<file path="src/rtl/multi_axis_move_engine.sv">
// multi_axis_move_engine: takes one cube move over valid/ready and runs the
// selected stepper axis through direction setup, N step pulses, settle and
// done. No-op codes complete without touching the driver pins.
module multi_axis_move_engine #(
   parameter int STEPS_PER_QUARTER = 50,
   parameter int STEP_PERIOD       = 1000000,
   parameter int DIR_SETUP_CYCLES  = 100,
   parameter int SETTLE_CYCLES     = 5000000,
   parameter int NUM_AXES          = 6,
   parameter int EN_ACTIVE_LOW     = 1
)(
   input  logic                clock,
   input  logic                reset,
   input  logic [3:0]          move_code,
   input  logic                move_half,
   input  logic                move_valid,
   output logic                move_ready,
   output logic                move_done,
   output logic                busy,
   output logic                dir_pin,
   output logic                step_pin,
   output logic [NUM_AXES-1:0] en_pins
);

   localparam logic [2:0] S_IDLE   = 3'd0;
   localparam logic [2:0] S_SETUP  = 3'd1;
   localparam logic [2:0] S_STEP   = 3'd2;
   localparam logic [2:0] S_SETTLE = 3'd3;
   localparam logic [2:0] S_DONE   = 3'd4;

   localparam int PER_W   = $clog2(STEP_PERIOD);
   localparam int STP_W   = $clog2(2 * STEPS_PER_QUARTER + 1);
   localparam int DLY_MAX = (DIR_SETUP_CYCLES > SETTLE_CYCLES) ? DIR_SETUP_CYCLES : SETTLE_CYCLES;
   localparam int DLY_W   = (DLY_MAX > 1) ? $clog2(DLY_MAX) : 1;
   localparam int SETTLE_LAST_I = (SETTLE_CYCLES > 0) ? SETTLE_CYCLES - 1 : 0;

   localparam logic [PER_W-1:0] PER_LAST    = PER_W'(STEP_PERIOD - 1);
   localparam logic [PER_W-1:0] PER_HIGH    = PER_W'(STEP_PERIOD / 2);
   localparam logic [STP_W-1:0] Q_LAST      = STP_W'(STEPS_PER_QUARTER - 1);
   localparam logic [STP_W-1:0] H_LAST      = STP_W'(2 * STEPS_PER_QUARTER - 1);
   localparam logic [DLY_W-1:0] SETUP_LAST  = DLY_W'(DIR_SETUP_CYCLES - 1);
   localparam logic [DLY_W-1:0] SETTLE_LAST = DLY_W'(SETTLE_LAST_I);
   localparam logic [NUM_AXES-1:0] EN_OFF   = (EN_ACTIVE_LOW != 0) ? {NUM_AXES{1'b1}} : {NUM_AXES{1'b0}};

   // One-hot enable pattern (active-high sense) for an axis index.
   function automatic logic [NUM_AXES-1:0] axis_onehot(input logic [2:0] axis);
      logic [NUM_AXES-1:0] r;
      r = {NUM_AXES{1'b0}};
      for (int i = 0; i < NUM_AXES; i++) begin
         r[i] = (axis == 3'(i));
      end
      return r;
   endfunction

   logic [2:0]          state_r, state_nx_s;
   logic [DLY_W-1:0]    dly_r, dly_nx_s;
   logic [PER_W-1:0]    per_r, per_nx_s;
   logic [STP_W-1:0]    stp_r, stp_nx_s;
   logic [2:0]          axis_r, axis_nx_s;
   logic                dir_r, dir_nx_s;
   logic                half_r, half_nx_s;
   logic                hold_r, hold_nx_s;
   logic                step_r, done_r, busy_r;
   logic [NUM_AXES-1:0] en_r;
   logic                face_s;
   logic                active_s;
   logic [STP_W-1:0]    n_last_s;
   logic [NUM_AXES-1:0] en_act_s;

   assign face_s = (move_code[3:1] != 3'd0) && (move_code[3:1] != 3'd7) &&
                   (int'(move_code[3:1]) <= NUM_AXES);

   assign move_ready = (state_r == S_IDLE) & ~reset;
   assign move_done  = done_r;
   assign busy       = busy_r;
   assign dir_pin    = dir_r;
   assign step_pin   = step_r;
   assign en_pins    = en_r;

   // Next-state, counter and latched-move computation.
   always_comb begin
      state_nx_s = state_r;
      dly_nx_s   = dly_r;
      per_nx_s   = per_r;
      stp_nx_s   = stp_r;
      axis_nx_s  = axis_r;
      dir_nx_s   = dir_r;
      half_nx_s  = half_r;
      hold_nx_s  = hold_r;
      n_last_s   = half_r ? H_LAST : Q_LAST;
      case (state_r)
         S_IDLE: begin
            if (move_valid) begin
               if (face_s) begin
                  state_nx_s = S_SETUP;
                  axis_nx_s  = move_code[3:1] - 3'd1;
                  dir_nx_s   = ~move_code[0];
                  half_nx_s  = move_half;
                  dly_nx_s   = {DLY_W{1'b0}};
               end else begin
                  // No-op: spend one extra cycle in DONE before the pulse.
                  state_nx_s = S_DONE;
                  hold_nx_s  = 1'b1;
               end
            end else begin
               state_nx_s = S_IDLE;
            end
         end
         S_SETUP: begin
            if (dly_r == SETUP_LAST) begin
               state_nx_s = S_STEP;
               per_nx_s   = {PER_W{1'b0}};
               stp_nx_s   = {STP_W{1'b0}};
            end else begin
               dly_nx_s = dly_r + DLY_W'(1);
            end
         end
         S_STEP: begin
            if (per_r == PER_LAST) begin
               per_nx_s = {PER_W{1'b0}};
               if (stp_r == n_last_s) begin
                  if (SETTLE_CYCLES == 0) begin
                     state_nx_s = S_DONE;
                  end else begin
                     state_nx_s = S_SETTLE;
                     dly_nx_s   = {DLY_W{1'b0}};
                  end
               end else begin
                  stp_nx_s = stp_r + STP_W'(1);
               end
            end else begin
               per_nx_s = per_r + PER_W'(1);
            end
         end
         S_SETTLE: begin
            if (dly_r == SETTLE_LAST) begin
               state_nx_s = S_DONE;
            end else begin
               dly_nx_s = dly_r + DLY_W'(1);
            end
         end
         S_DONE: begin
            if (hold_r) begin
               hold_nx_s = 1'b0;
            end else begin
               state_nx_s = S_IDLE;
            end
         end
         default: begin
            state_nx_s = S_IDLE;
         end
      endcase
   end

   // Output values that follow from the next state, so the pins are registered.
   always_comb begin
      active_s = (state_nx_s == S_SETUP) || (state_nx_s == S_STEP) || (state_nx_s == S_SETTLE);
      if (active_s) begin
         en_act_s = axis_onehot(axis_nx_s);
      end else begin
         en_act_s = {NUM_AXES{1'b0}};
      end
   end

   // State, counters and registered pin outputs.
   always_ff @(posedge clock) begin
      if (reset) begin
         state_r <= S_IDLE;
         dly_r   <= {DLY_W{1'b0}};
         per_r   <= {PER_W{1'b0}};
         stp_r   <= {STP_W{1'b0}};
         axis_r  <= 3'd0;
         dir_r   <= 1'b0;
         half_r  <= 1'b0;
         hold_r  <= 1'b0;
         step_r  <= 1'b0;
         done_r  <= 1'b0;
         busy_r  <= 1'b0;
         en_r    <= EN_OFF;
      end else begin
         state_r <= state_nx_s;
         dly_r   <= dly_nx_s;
         per_r   <= per_nx_s;
         stp_r   <= stp_nx_s;
         axis_r  <= axis_nx_s;
         dir_r   <= dir_nx_s;
         half_r  <= half_nx_s;
         hold_r  <= hold_nx_s;
         step_r  <= (state_nx_s == S_STEP) && (per_nx_s < PER_HIGH);
         done_r  <= (state_nx_s == S_DONE) && !hold_nx_s;
         busy_r  <= (state_nx_s != S_IDLE);
         en_r    <= (EN_ACTIVE_LOW != 0) ? ~en_act_s : en_act_s;
      end
   end

endmodule

</file>
<file path="config.mk">
export PLATFORM = ihp-sg13g2
export DESIGN_NAME = multi_axis_move_engine
export DESIGN_NICKNAME = d
export VERILOG_FILES = /design/src/rtl/multi_axis_move_engine.sv
export SDC_FILE = /design/constraint.sdc
export NUM_CORES = 1
export LEC_CHECK = 0
export ABC_AREA = 1
export BUFFER_PORTS_ARGS = -buffer_cell sg13g2_buf_2
export CAP_MARGIN = 20
export CORE_AREA = 22 22 119 132
export DETAILED_ROUTE_END_ITERATION = 6
export DIE_AREA = 0 0 141 154
export HOLD_SLACK_MARGIN = 0.03
export PLACE_DENSITY = 0.86
export REMOVE_ABC_BUFFERS = 1
export SLEW_MARGIN = 20
export SYNTH_ARGS = -nofsm -noshare
export SYNTH_HDL_FRONTEND = slang
export SYNTH_SLANG_ARGS = --single-unit
</file>
<file path="constraint.sdc">
create_clock -name clock -period 3.5 [get_ports clock]
set_input_delay 0.175 -clock clock [delete_from_list [all_inputs] [get_ports clock]]
set_output_delay 0.175 -clock clock [all_outputs]
set_load 0.005 [all_outputs]
</file>
**Yosys cells after proc, flatten, opt, wreduce, memory -nomap -nowiden**

Index checks and enable logic that the tools add are counted.

- Bits in registers: 68
- Output and inout port bits: 11

- Magnitude comparators: 2
- Reduce and logical (&&, ||, !) cells: 16
- Equal/unequal tests: 26
- Multiplexer cells: 30
- Bitwise operators: 4
- Add/subtract/negate cells: 4

Operators with widths:

| cell | number |
|---|---|
| 23-bit two-way mux | 6 |
| 23-bit case mux with 4 select lines | 1 |
| 20-bit two-way mux | 2 |
| 20-bit case mux with 2 select lines | 1 |
| 3-bit two-way mux | 10 |
| 7-bit two-way mux | 4 |
| 23-bit by 1-bit adder with 23-bit output (second input constant) | 1 |
| 23-bit equality test (second input constant) | 1 |
| 23-bit by 7-bit equality test with 1-bit output (second input constant) | 1 |
| 20-bit by 1-bit adder with 20-bit output (second input constant) | 1 |
| 20-bit equality test (second input constant) | 1 |
| 20-bit by 19-bit less-than comparator with 1-bit output (second input constant) | 1 |
| 3-bit by 2-bit equality test with 1-bit output (second input constant) | 6 |
| 2-bit inequality test (second input constant) | 8 |
| 3-bit case mux with 5 select lines | 1 |
| 7-bit case mux with 2 select lines | 1 |
| 3-bit equality test (second input constant) | 4 |
| 3-bit by 1-bit equality test with 1-bit output (second input constant) | 3 |
| 7-bit by 1-bit adder with 7-bit output (second input constant) | 1 |
| 7-bit equality test | 1 |
| 7-bit AND reduction | 1 |
| 3-bit zero test | 2 |
| 6-bit two-way mux | 1 |
| 6-bit NOT | 1 |
| 15 further kinds | 22 |

**Depth between registers and ports, before layout**

Gate-level depths: netlist (run 1).

- Depth in word-level cells: 11
- Mapped depth: 18
- Depth with buffers taken out: 18

**Least setup slack after synthesis (run 1)**

OpenSTA, ideal clock, no wires.

- Path type: register -> register
- Start: register per_r[0]
- End: register step_r (netlist: step_pin)
- Stages on the path, launching flop included: 12
- Path slack: 1935 ps
- Data arrival time: 1441 ps
- Cell sequence: dfrbpq_1 nand2_2 nor3_2 nand4_1 nor3_2 nand3_1 nor3_2 nand3_1 xnor2_1 nand2_1 nand3_1 a21oi_1

- Word-level cells in the longest chain between the ends: 5
- Elaborated cells on any way between the ends: 10
- Classes of those cells: add/sub: 1; order compare: 1; eq/ne: 2; mux: 5; reduce/logical: 1

RTL lines:

| item | line | source |
|---|---|---|
| start: declaration | 57 | `logic [PER_W-1:0] per_r, per_nx_s;` |
| start signal: assignment | 170 | `per_r <= {PER_W{1'b0}};` |
| start signal: assignment | 183 | `per_r <= per_nx_s;` |
| 20-bit by 1-bit adder with 20-bit output / 20-bit equality test (equally long branches) | 132, 119 |  |
| 20-bit two-way mux / 3-bit two-way mux (equally long branches) | 119 | `if (per_r == PER_LAST) begin` |
| 20-bit case mux with 2 select lines / 3-bit case mux with 5 select lines (equally long branches) | 91 | `case (state_r)` |
| 20-bit by 19-bit less-than comparator with 1-bit output / 3-bit by 2-bit equality test with 1-bit output (equally long branches) | 189 | `step_r <= (state_nx_s == S_STEP) && (per_nx_s < PER_HIGH);` |
| 1-bit logical AND (*) | 189 |  |
| end signal: assignment | 189 |  |
| end: declaration | 63 | `logic step_r, done_r, busy_r;` |

Every way passes the cells marked *; elsewhere a longest branch is shown, timed or not.
A chain may end at the register's enable or synchronous reset.

**Worst setup path in the final report (run 1)**

- Start: register state_r[1]
- End: register dly_r[21]

- Word-level cells in the longest chain between the ends: 3
- Elaborated cells on any way between the ends: 13
- Classes of those cells: eq/ne: 9; mux: 1; reduce/logical: 3

RTL lines:

| item | line | source |
|---|---|---|
| start: declaration | 55 | `logic [2:0] state_r, state_nx_s;` |
| start signal: assignment | 181 | `state_r <= state_nx_s;` |
| 3-bit by 2-bit equality test with 1-bit output, or another cell as far along | 91 |  |
| 2-bit inequality test (no source line) / 4-bit nonzero test (equally long branches) | n/a |  |
| 7-bit AND reduction (no source line) | n/a |  |
| end signal: assignment | 169 | `dly_r <= {DLY_W{1'b0}};` |
| end signal: assignment | 182 | `dly_r <= dly_nx_s;` |
| end: declaration | 56 | `logic [DLY_W-1:0] dly_r, dly_nx_s;` |

Several ways; a longest one is shown, not always the timed one.

==> flow_summary_export.csv, run 1 <==
group,metric,value,unit
critical_path,worstPathCellList,"inv_1 > nor3_1 > inv_1 > nor2_1 > nand3_1 > nand2b_1 > nand3_1 > buf_1 > nand2_2 > nor2_2 > nand2_2 > nor3_2 > nand3_1 > nand2_1 > nand2_1 > nor2b_1",
cells_and_area,final_area,0.00767,mm^2
clocking,clk_latency,0.34,ns
routing,initialDrtViolationCount,263,
worst_hold_path,worstHoldStart,"move_half",
synthesis,syn_area,0.00656,mm^2
routing,wl,11300,um
clocking,path_clk_slew,0.04,ns
critical_path,worstSetupEndpointType,"register",
synthesis,yosys-top-cells-area,"dfrbpq_1, nor2_1, nand2_1",
routing,wl_metal4,702,um
synthesis,synthCells,460,
sta,finalHoldViolCount,0,
critical_path,required,3.72,ns
sta,min_period,2.31,ns
global_route,grt_pass1_wl,18100,um
sta,final.setup.worst_slack,1.19,ns
clocking,tritoncts,"built",
critical_path,worstSetupStartpointType,"register",
clocking,cts_setup_buffers,0,
place,dp.cells,545,
cells_and_area,syn2layout_area_growth,16.9,%
synthesis,synth_top_area_share,50.8,%
routing,wl_metal3,4120,um
clocking,clockBufferDepth,2,
die,initial_utilization,64.2,%
power_and_ir_drop,peakVddDrop,2540,uV
routing,via_per_inst,5.75,
critical_path,crit_family,"simple AND/OR/NAND/NOR gates",
cells_and_area,nFillCells,464,
routing,metal2_length,6440,um
routing,highest_layer,"Metal5",
die,fp.dieW,141,um
synthesis,yosysTopAreaCell,"dfrbpq_1",
global_route,grt_overflow,0,
routing,num_vias,3313,
clocking,h-tree-depth,4,
routing,drc,0,
place,dpl-instance-area,0.00718,mm^2
sta,finalSetupTns,0,ns
die,floorplan.die_area,0.0217,mm^2
worst_hold_path,min_delay_path_depth,3,
place,dpl_worst_slack,1.26,ns
die,num_io_pins,19,
global_route,grt_usage,7.44,%
cells_and_area,final_cells,576,
critical_path,cp_slowest_cell,"nor3_1",
critical_path,reg2reg_slack,1.19,ns
clocking,cts_made_buffers,17,
critical_path,r2r.worst_path.cells,16,
sta,max_freq,434,MHz
cells_and_area,finish.utilization,75.1,%
clocking,cts.sinks,68,
global_route,antenna_found_initial,0,
global_route,grt_max_degree,17,
clocking,cts-root-buf,"buf_4",
critical_path,reg2reg_to,"dly_r[21]",
die,core,0.0102,mm^2
synthesis,ys_seq_area_share,50.8,%
critical_path,reg2reg_from,"state_r[1]",
synthesis,synthFlopType,"dfrbpq_1",
routing,antenna_left,0,
flow_run,maxCapViolCount,0,
place,dp_hpwl,8870,um
die,die_y,154,um
critical_path,path_common_cell,"nand3_1",
sta,setup_viol,0,
critical_path,critical_path_class,"register to register",
place,place.gp.congestion,0.454,
power_and_ir_drop,power_density,223,mW/mm^2
outcome,violations,"max-fanout violations",
global_route,grt_pass1_vias,3064,
sta,period_share,65.9,%
worst_hold_path,hold_class,"input port to register",
routing,routedWlPerCell,19.6,um
outcome,status,"finished with violations",
sta,slew_violations,0,
cells_and_area,nets,574,
cells_and_area,drive_gt1_share,9.55,%
sta,drv_fanout,1,
critical_path,path_max_fanout,8,
critical_path,critPathBufInv,3,
synthesis,synth_warnings,1,
synthesis,synth-seq-cells,68,
critical_path,arrival,2.52,ns
sta,skew,0.00444,ns
power_and_ir_drop,static-leakage-power,195,nW
worst_hold_path,hold_end,"half_r",
sta,relSlewSlack,84.3,%
die,tap-cell-count,0,
synthesis,syn_area_per_cell,14.3,um^2
cells_and_area,diodes,0,
sta,rsz0062_at_grt,"no",
place,portBuffers,18,
routing,dr.pass1.iters,5,
die,rows,28,
critical_path,max_stage_delay,0.32,ns
sta,worst_pin_slew,0.393,ns
synthesis,synthDistinctLibCells,27,
routing by layer:
metal	track usage [%]	vias up
Metal1	-	1714
Metal2	21.1	1454
Metal3	9.80	143
Metal4	0.278	2
Metal5	0	-
cell usage after synthesis (6+ instances only):
cell	n
nand2_1	55
nor2b_1	7
nor3_1	34
a21oi_1	35
inv_1	70
nand4_1	10
a22oi_1	8
buf_1	6
dfrbpq_1	68
nand2_2	7
nor4_1	6
o21ai_1	17
nand3_1	31
nor2_1	70
per-stage QoR:
step	total power [mW]	hold slack [ns]
global placement	1.14	0.291
CTS	1.72	0.0412
global route	1.76	0.0391
detailed placement	1.14	0.297
finish	1.71	0.0624
floorplan	1.11	0.228
cell usage in the layout (no fill, tap or decap), drive strengths merged:
| master | instances |
|---|---|
| o21ai | 17 |
| nand2 | 62 |
| nor4 | 6 |
| nand4 | 10 |
| nor3 | 38 |
| tiehi | 68 |
| buf | 45 |
| nor2b | 9 |
| a21oi | 36 |
| dfrbpq | 68 |
| dlygate4sd3 | 2 |
| nand3b | 1 |
| inv | 84 |
| a22oi | 8 |
| nand3 | 31 |
| nor2 | 74 |
| a221oi | 2 |
| and2 | 5 |
| xnor2 | 3 |
| and3 | 2 |
| nand2b | 5 |
registers in the layout, summed over array words and instances (netlist names):
signal and cells:
dly_r 23, per_r 20, stp_r 7, en_pins 6
axis_r 3, state_r 3, busy 1, dir_pin 1
half_r 1, hold_r 1, move_done 1, step_pin 1
worst min-delay path: cells and delay by family:
family / cells / cell delay (ns)
buffers and inverters: 1 / 0.06
AOI/OAI and AO/OA: 2 / 0.13
report_power, final:
part | switching (mW) | internal (mW) | total [mW]
clock network | 0.222 | 0.355 | 0.576
logic | 0.0510 | 0.0192 | 0.0702
registers | 0.00396 | 1.06 | 1.06
logic make-up (layout without fill, tap and decap cells):
group           count (synthesis)  count (layout)  share of synthesized area (%)
xor+xnor                        3               3                          0.664
flops                          68              68                           50.8
simple gates                  243             243                           31.6
other cells                     1              68                          0.111
compound gates                 63              63                           9.18
buf+inv                        82             131                           7.58
cell type report:
type,count,area [um^2],share of cell area (%)
Timing Repair Buffer,30,269,3.50
Clock inverter,12,65.3,0.852
Clock buffer,17,392,5.11
Multi-Input combinational cell,309,2720,35.5
Tie cell,68,494,6.44
Inverter,72,396,5.16
Sequential cell,68,3330,43.5
repair_timing:
item,CTS,global route
resized for setup,0,0
endpoints found under the hold margin,2,0
hold buffers,2,0
how the worst max path moves through the flow:
| stage | start | end | slack (ns) | depth (start not counted) |
|---|---|---|---|---|
| floorplan | state_r[1] | dly_r[21] | 1.38 | 15 |
| global placement | state_r[1] | dly_r[10] | 1.41 | 14 |
| detailed placement | state_r[1] | dly_r[21] | 1.26 | 16 |
| CTS | state_r[1] | dly_r[21] | 1.25 | 16 |
| global route | state_r[1] | dly_r[21] | 1.01 | 16 |
| finish | state_r[1] | dly_r[21] | 1.19 | 16 |
Note: power is estimated with default switching activity, not from simulation.
==> run 2: changes to the inputs <==
--- a/config.mk
+++ b/config.mk
@@ -8,11 +8,11 @@
 export ABC_AREA = 1
 export BUFFER_PORTS_ARGS = -buffer_cell sg13g2_buf_2
 export CAP_MARGIN = 20
-export CORE_AREA = 22 22 119 132
+export CORE_AREA = 22 22 128 141
 export DETAILED_ROUTE_END_ITERATION = 6
-export DIE_AREA = 0 0 141 154
+export DIE_AREA = 0 0 150 163
 export HOLD_SLACK_MARGIN = 0.03
-export PLACE_DENSITY = 0.86
+export PLACE_DENSITY = 0.77
 export REMOVE_ABC_BUFFERS = 1
 export SLEW_MARGIN = 20
 export SYNTH_ARGS = -nofsm -noshare
==> constraint.sdc (replaced) <==
create_clock -name clock -period 2.1 [get_ports clock]
set_input_delay 0.105 -clock clock [delete_from_list [all_inputs] [get_ports clock]]
set_output_delay 0.105 -clock clock [all_outputs]
set_load 0.005 [all_outputs]
==> run 2 against run 1 <==
The run still ends with max-fanout violations unresolved. Die area up 13%. Hold slack better by 0.024 ns. Clock power rose by 67%. Final cell count is 1.6% higher. Global-route usage shrank 0.82 points. First-iteration DRC count is 42% lower. Final area is 1.1% higher. Highest routed layer unchanged.
==> flow_summary_export.csv, run 2 (synthesis gave the netlist of run 1 again) <==
group,metric,value,unit
outcome,status,"finished with violations",
outcome,violations,"max-fanout violations",
routing,drc,0,
sta,drv_fanout,1,
cells_and_area,finish.utilization,62.6,%
cells_and_area,largest_reg_flops,23,
routing,antenna_left,0,
sta,max_freq,530,MHz
sta,relSlewSlack,89.5,%
sta,holdWs,0.0868,ns
die,fp.dieW,150,um
sta,period_share,89.9,%
place,dp_hpwl,8700,um
die,num_io_pins,19,
cells_and_area,syn2layout_area_growth,18.2,%
routing,dr.pass1.iters,4,
critical_path,critical_path_class,"register to register",
sta,min_period,1.89,ns
clocking,ctsResizeCount,0,
global_route,grt_pass1_wl,18400,um
place,place.gp.congestion,0.493,
sta,skew,0.00576,ns
global_route,grt_overflow,0,
routing,routedWlPerCell,18.9,um
die,rows,31,
place,dpl_worst_slack,0.239,ns
sta,worst_pin_slew,0.263,ns
power_and_ir_drop,static-leakage-power,323,nW
power_and_ir_drop,peakVddDrop,3480,uV
place,portBuffers,18,
critical_path,reg2reg_slack,0.21,ns
clocking,tritoncts,"built",
cells_and_area,nets,583,
routing,metal2_length,6150,um
routing,wl_metal4,782,um
cells_and_area,final_common_cell,"inv_1",
sta,slew_violations,0,
cells_and_area,mostFrequentLayoutCells,"inv_1, nor2_1, dfrbpq_1, tiehi, nand2_1",
die,die_y,163,um
routing,wl_metal3,4120,um
die,core,0.0124,mm^2
cells_and_area,drive_gt1_share,9.40,%
sta,setup_viol,0,
clocking,h-tree-depth,4,
power_and_ir_drop,power_density,368,mW/mm^2
clocking,cts.sinks,68,
critical_path,worstSetupEndpointType,"register",
clocking,cts_made_buffers,17,
routing,wl,11100,um
critical_path,path_max_fanout,8,
die,tap-cell-count,0,
critical_path,arrival,2.09,ns
global_route,grt_pass1_vias,3242,
critical_path,required,2.30,ns
cells_and_area,top_register,"dly_r",
critical_path,worstSetupStartpointType,"register",
routing,initialDrtViolationCount,152,
global_route,antenna_found_initial,0,
sta,finalHoldViolCount,0,
place,dpl-instance-area,0.00722,mm^2
routing,highest_layer,"Metal5",
routing,via_per_inst,5.58,
global_route,grt_usage,6.62,%
die,initial_utilization,53.0,%
clocking,path_clk_slew,0.03,ns
routing,num_vias,3267,
worst_hold_path,hold_class,"input port to register",
clocking,cts-root-buf,"buf_4",
sta,rsz0062_at_grt,"no",
clocking,clockBufferDepth,2,
flow_run,maxCapViolCount,0,
cells_and_area,diodes,0,
die,floorplan.die_area,0.0245,mm^2
cells_and_area,largestRegisters,"dly_r (23), per_r (20), stp_r (7)",
clocking,clk_latency,0.33,ns
global_route,grt_max_degree,17,
cells_and_area,final_area,0.00775,mm^2
sta,final.setup.worst_slack,0.213,ns
run 2: area by class of cell:
| class | count | area, um^2 |
|---|---|---|
| Fill cell | 638 | 4620 |
| Sequential cell | 68 | 3330 |
| Multi-Input combinational cell | 309 | 2720 |
| Tie cell | 68 | 494 |
| Inverter | 72 | 396 |
| Clock buffer | 17 | 392 |
| Timing Repair Buffer | 39 | 352 |
| Clock inverter | 12 | 65.3 |
run 2: path summary, 6_finish.rpt:
path | startpoint | to | cells past startpoint
hold reg to reg | dly_r[20] | dly_r[20] | 2
setup reg to reg | per_r[0] | stp_r[6] | 17
hold / removal | move_code[3] | axis_r[2] | 3
setup / recovery | per_r[0] | stp_r[6] | 17
run 2: repair_timing:
action,4_1_cts,5_1_grt
hold buffers,4,0
setup endpoints to repair,0,1
setup buffers,0,1
endpoints found under the hold margin,6,0
run 2: per-layer routing:
metal   track usage (%)  up-vias
Metal2             17.9     1404
Metal3             9.13      131
Metal4            0.516        3
Metal1                -     1729
Metal5                0        -
run 2: through the flow:
| step | TNS [ns] | power [mW] | instances |
|---|---|---|---|
| after floorplan | -0.0213 | 1.86 | 517 |
| after CTS | 0 | 2.87 | 584 |
| after global routing | 0 | 2.94 | 585 |
| after global placement | 0 | 1.90 | 551 |
| after detailed placement | 0 | 1.90 | 551 |
| final | 0 | 2.85 | 585 |
run 2: worst max-delay path: stages, from the launching register on:
cell and delay, ns:
dfrbpq_1 0.23, nand2_2 0.10, nor3_2 0.18, nand3_1 0.19, nor2_2 0.11, nor2_2 0.10
nor2b_2 0.08, nand2_1 0.06, inv_1 0.04, nand2_2 0.05, nor2_2 0.07, nand2_1 0.09
nor2b_2 0.09, nand2_2 0.07, inv_2 0.04, nand2_1 0.07, xnor2_1 0.10, nor2_1 0.07
run 2: power breakdown:
group          internal (mW)  switching [mW]
sequential              1.77         0.00658
combinational         0.0359          0.0837
clock                  0.590           0.369
total                   2.39           0.459
==> run 3: changes to the inputs <==
--- a/config.mk
+++ b/config.mk
@@ -8,11 +8,13 @@
 export ABC_AREA = 1
 export BUFFER_PORTS_ARGS = -buffer_cell sg13g2_buf_2
 export CAP_MARGIN = 20
-export CORE_AREA = 22 22 128 141
+export CELL_PAD_IN_SITES_DETAIL_PLACEMENT = 0
+export CELL_PAD_IN_SITES_GLOBAL_PLACEMENT = 1
+export CORE_AREA = 22 22 141 156
 export DETAILED_ROUTE_END_ITERATION = 6
-export DIE_AREA = 0 0 150 163
+export DIE_AREA = 0 0 163 178
 export HOLD_SLACK_MARGIN = 0.03
-export PLACE_DENSITY = 0.77
+export PLACE_DENSITY_LB_ADDON = 0.1
 export REMOVE_ABC_BUFFERS = 1
 export SLEW_MARGIN = 20
 export SYNTH_ARGS = -nofsm -noshare
==> run 3 against run 2 <==
The run still ends with max-fanout violations unresolved. Hold slack got worse by 0.029 ns. Core utilization decreased by 13 points. Clock-buffer cell count unchanged. Maximum frequency is 2.0% higher. Sequential cell count stayed put. Final cell count is 0.51% higher. Via count down 3.4%. Non-clock buffer count is 3 higher. Total power rose by 0.99%. Critical endpoint is now dly_r[21]. Largest cell class unchanged.
==> flow_summary_export.csv, run 3 (synthesis gave the netlist of run 1 again) <==
group,metric,value,unit
outcome,status,"finished with violations",
outcome,violations,"max-fanout violations",
clocking,cts.sinks,68,
critical_path,cp_slowest_cell,"dfrbpq_1",
routing,via_per_inst,5.37,
clocking,cts_made_buffers,17,
power_and_ir_drop,static-leakage-power,510,nW
power_and_ir_drop,clkPwrFrac,34.2,%
critical_path,path_max_fanout,5,
clocking,cts-root-buf,"buf_4",
worst_hold_path,min_delay_path_depth,3,
power_and_ir_drop,comb_power_share,4.3,%
cells_and_area,syn2layout_area_growth,18.6,%
global_route,grt_max_degree,17,
cells_and_area,top_register,"dly_r",
die,core,0.0157,mm^2
die,die_y,178,um
sta,final.setup.worst_slack,0.250,ns
die,tap-cell-count,0,
cells_and_area,nets,586,
routing,initialDrtViolationCount,136,
place,place.gp.congestion,0.453,
cells_and_area,mostFrequentLayoutCells,"inv_1, nor2_1, dfrbpq_1, tiehi, nand2_1",
cells_and_area,drive_gt1_share,9.52,%
global_route,antenna_found_initial,0,
die,floorplan.die_area,0.0290,mm^2
sta,finalHoldViolCount,0,
power_and_ir_drop,power_density,370,mW/mm^2
sta,rsz0062_at_grt,"no",
sta,min_period,1.85,ns
cells_and_area,final_area,0.00777,mm^2
routing,wl_metal4,184,um
place,portBuffers,18,
global_route,grt_pass1_vias,3269,
cells_and_area,largest_reg_flops,23,
die,rows,35,
cells_and_area,largestRegisters,"dly_r (23), per_r (20), stp_r (7)",
place,dp_hpwl,9410,um
routing,drc,0,
clocking,ctsResizeCount,0,
power_and_ir_drop,switchingPower,485,uW
critical_path,required,2.31,ns
cells_and_area,diodes,0,
critical_path,r2r.worst_path.cells,15,
cells_and_area,multiInputGateArea,0.00272,mm^2
die,fp.dieW,163,um
routing,num_vias,3155,
sta,slew_violations,0,
clocking,path_clk_slew,0.03,ns
power_and_ir_drop,p_seq_share,61.5,%
power_and_ir_drop,intPower,2.39,mW
place,dpl-instance-area,0.00724,mm^2
routing,dr.pass1.iters,4,
global_route,globalRoutemetal4Util,0,%
cells_and_area,nFillCells,985,
sta,max_freq,541,MHz
sta,worst_pin_slew,0.290,ns
flow_run,maxCapViolCount,0,
critical_path,arrival,2.06,ns
routing,metal2_length,6940,um
global_route,busiest_layer,"Metal2",
critical_path,critical_path_class,"register to register",
sta,skew,0.00601,ns
sta,setup_viol,0,
global_route,grt_usage,5.89,%
routing,wl_metal3,4840,um
critical_path,worstSetupStartpointType,"register",
routing,routedWlPerCell,20.4,um
worst_hold_path,hold_class,"input port to register",
global_route,grt_overflow,0,
clocking,h-tree-depth,4,
power_and_ir_drop,swShare,16.9,%
global_route,grt_pass1_wl,19200,um
cells_and_area,regArea,0.00333,mm^2
routing,wl,12000,um
clocking,tritoncts,"built",
die,num_io_pins,19,
power_and_ir_drop,peakVddDrop,4620,uV
global_route,grtUsagemetal3,8.79,%
global_route,gr-usage-metal2,15.6,%
critical_path,worstSetupEndpointType,"register",
cells_and_area,final_common_cell,"inv_1",
routing,antenna_left,0,
cells_and_area,finish.utilization,49.6,%
sta,drv_fanout,1,
clocking,clockBufferDepth,2,
clocking,clk_latency,0.33,ns
place,dpl_worst_slack,0.149,ns
critical_path,max_stage_delay,0.23,ns
sta,relSlewSlack,88.4,%
die,initial_utilization,41.8,%
sta,period_share,88.1,%
critical_path,worstPathCellList,"nand2_2 > nor3_2 > nand3_1 > nor2_2 > nand2b_1 > nand3_1 > buf_1 > nand2_2 > nor2_2 > nand2_2 > nor3_2 > nand3_1 > nand2_1 > nand2_1 > nor2b_1",
## run 3: cell types whose count changed in the layout (fill, tap and decap cells not counted)
cell	change
buf_1	+2
buf_2	+1
## run 3: layout make-up
| class | count | share of cell area [%] |
|---|---|---|
| clock buffers | 17 | 5.04 |
| clock inverters | 12 | 0.840 |
| inverters | 72 | 5.09 |
| multi-input cells | 309 | 35.0 |
| flip-flops and latches | 68 | 42.9 |
| tie cells | 68 | 6.35 |
| repair buffers | 42 | 4.83 |
## run 3: what timing repair did
item                                   CTS  global route
hold buffers                             4             0
endpoints found under the hold margin    5             0
setup buffers                            0             1
setup endpoints to repair                0            16
## run 3: path summary, 6_finish.rpt
| check | to | from | slack, ns |
|---|---|---|---|
| max reg2reg | dly_r[21] | per_r[0] | 0.25 |
| min reg2reg | dly_r[3] | dly_r[3] | 0.30 |
| max | dly_r[21] | per_r[0] | 0.25 |
| min | axis_r[2] | move_code[3] | 0.06 |
## run 3: metrics by stage
stage,power (mW),hold WS (ns),instances,TNS (ns)
2_1_floorplan,1.86,0.158,517,-0.0213
3_3_place_gp,1.91,0.243,554,0
3_5_place_dp,1.91,0.246,554,0
4_1_cts,2.90,0.0352,587,0
5_1_grt,2.98,0.0715,588,0
6_report,2.88,0.0578,588,0
## run 3: worst max-delay path, delay by kind of cell (launching register included)
kind / cells / cell delay (ns)
buffers and inverters: 1 / 0.13
AND/OR/NAND/NOR: 14 / 1.38
flip-flops: 1 / 0.23
## run 3: metal layers
layer / share of wire, % / vias to the layer above
Metal5: 0.0084 / -
Metal4: 1.5 / 2
Metal1: - / 1737
Metal2: 58 / 1379
Metal3: 40 / 37
## run 3: power by group through the flow
stage | registers [mW] | logic [mW] | clock network (mW)
final | 1.77 | 0.123 | 0.985
after global routing | 1.77 | 0.143 | 1.06
after CTS | 1.77 | 0.123 | 1.01
after detailed placement | 1.79 | 0.118 | 0
after global placement | 1.79 | 0.119 | 0
after floorplan | 1.79 | 0.0678 | 0
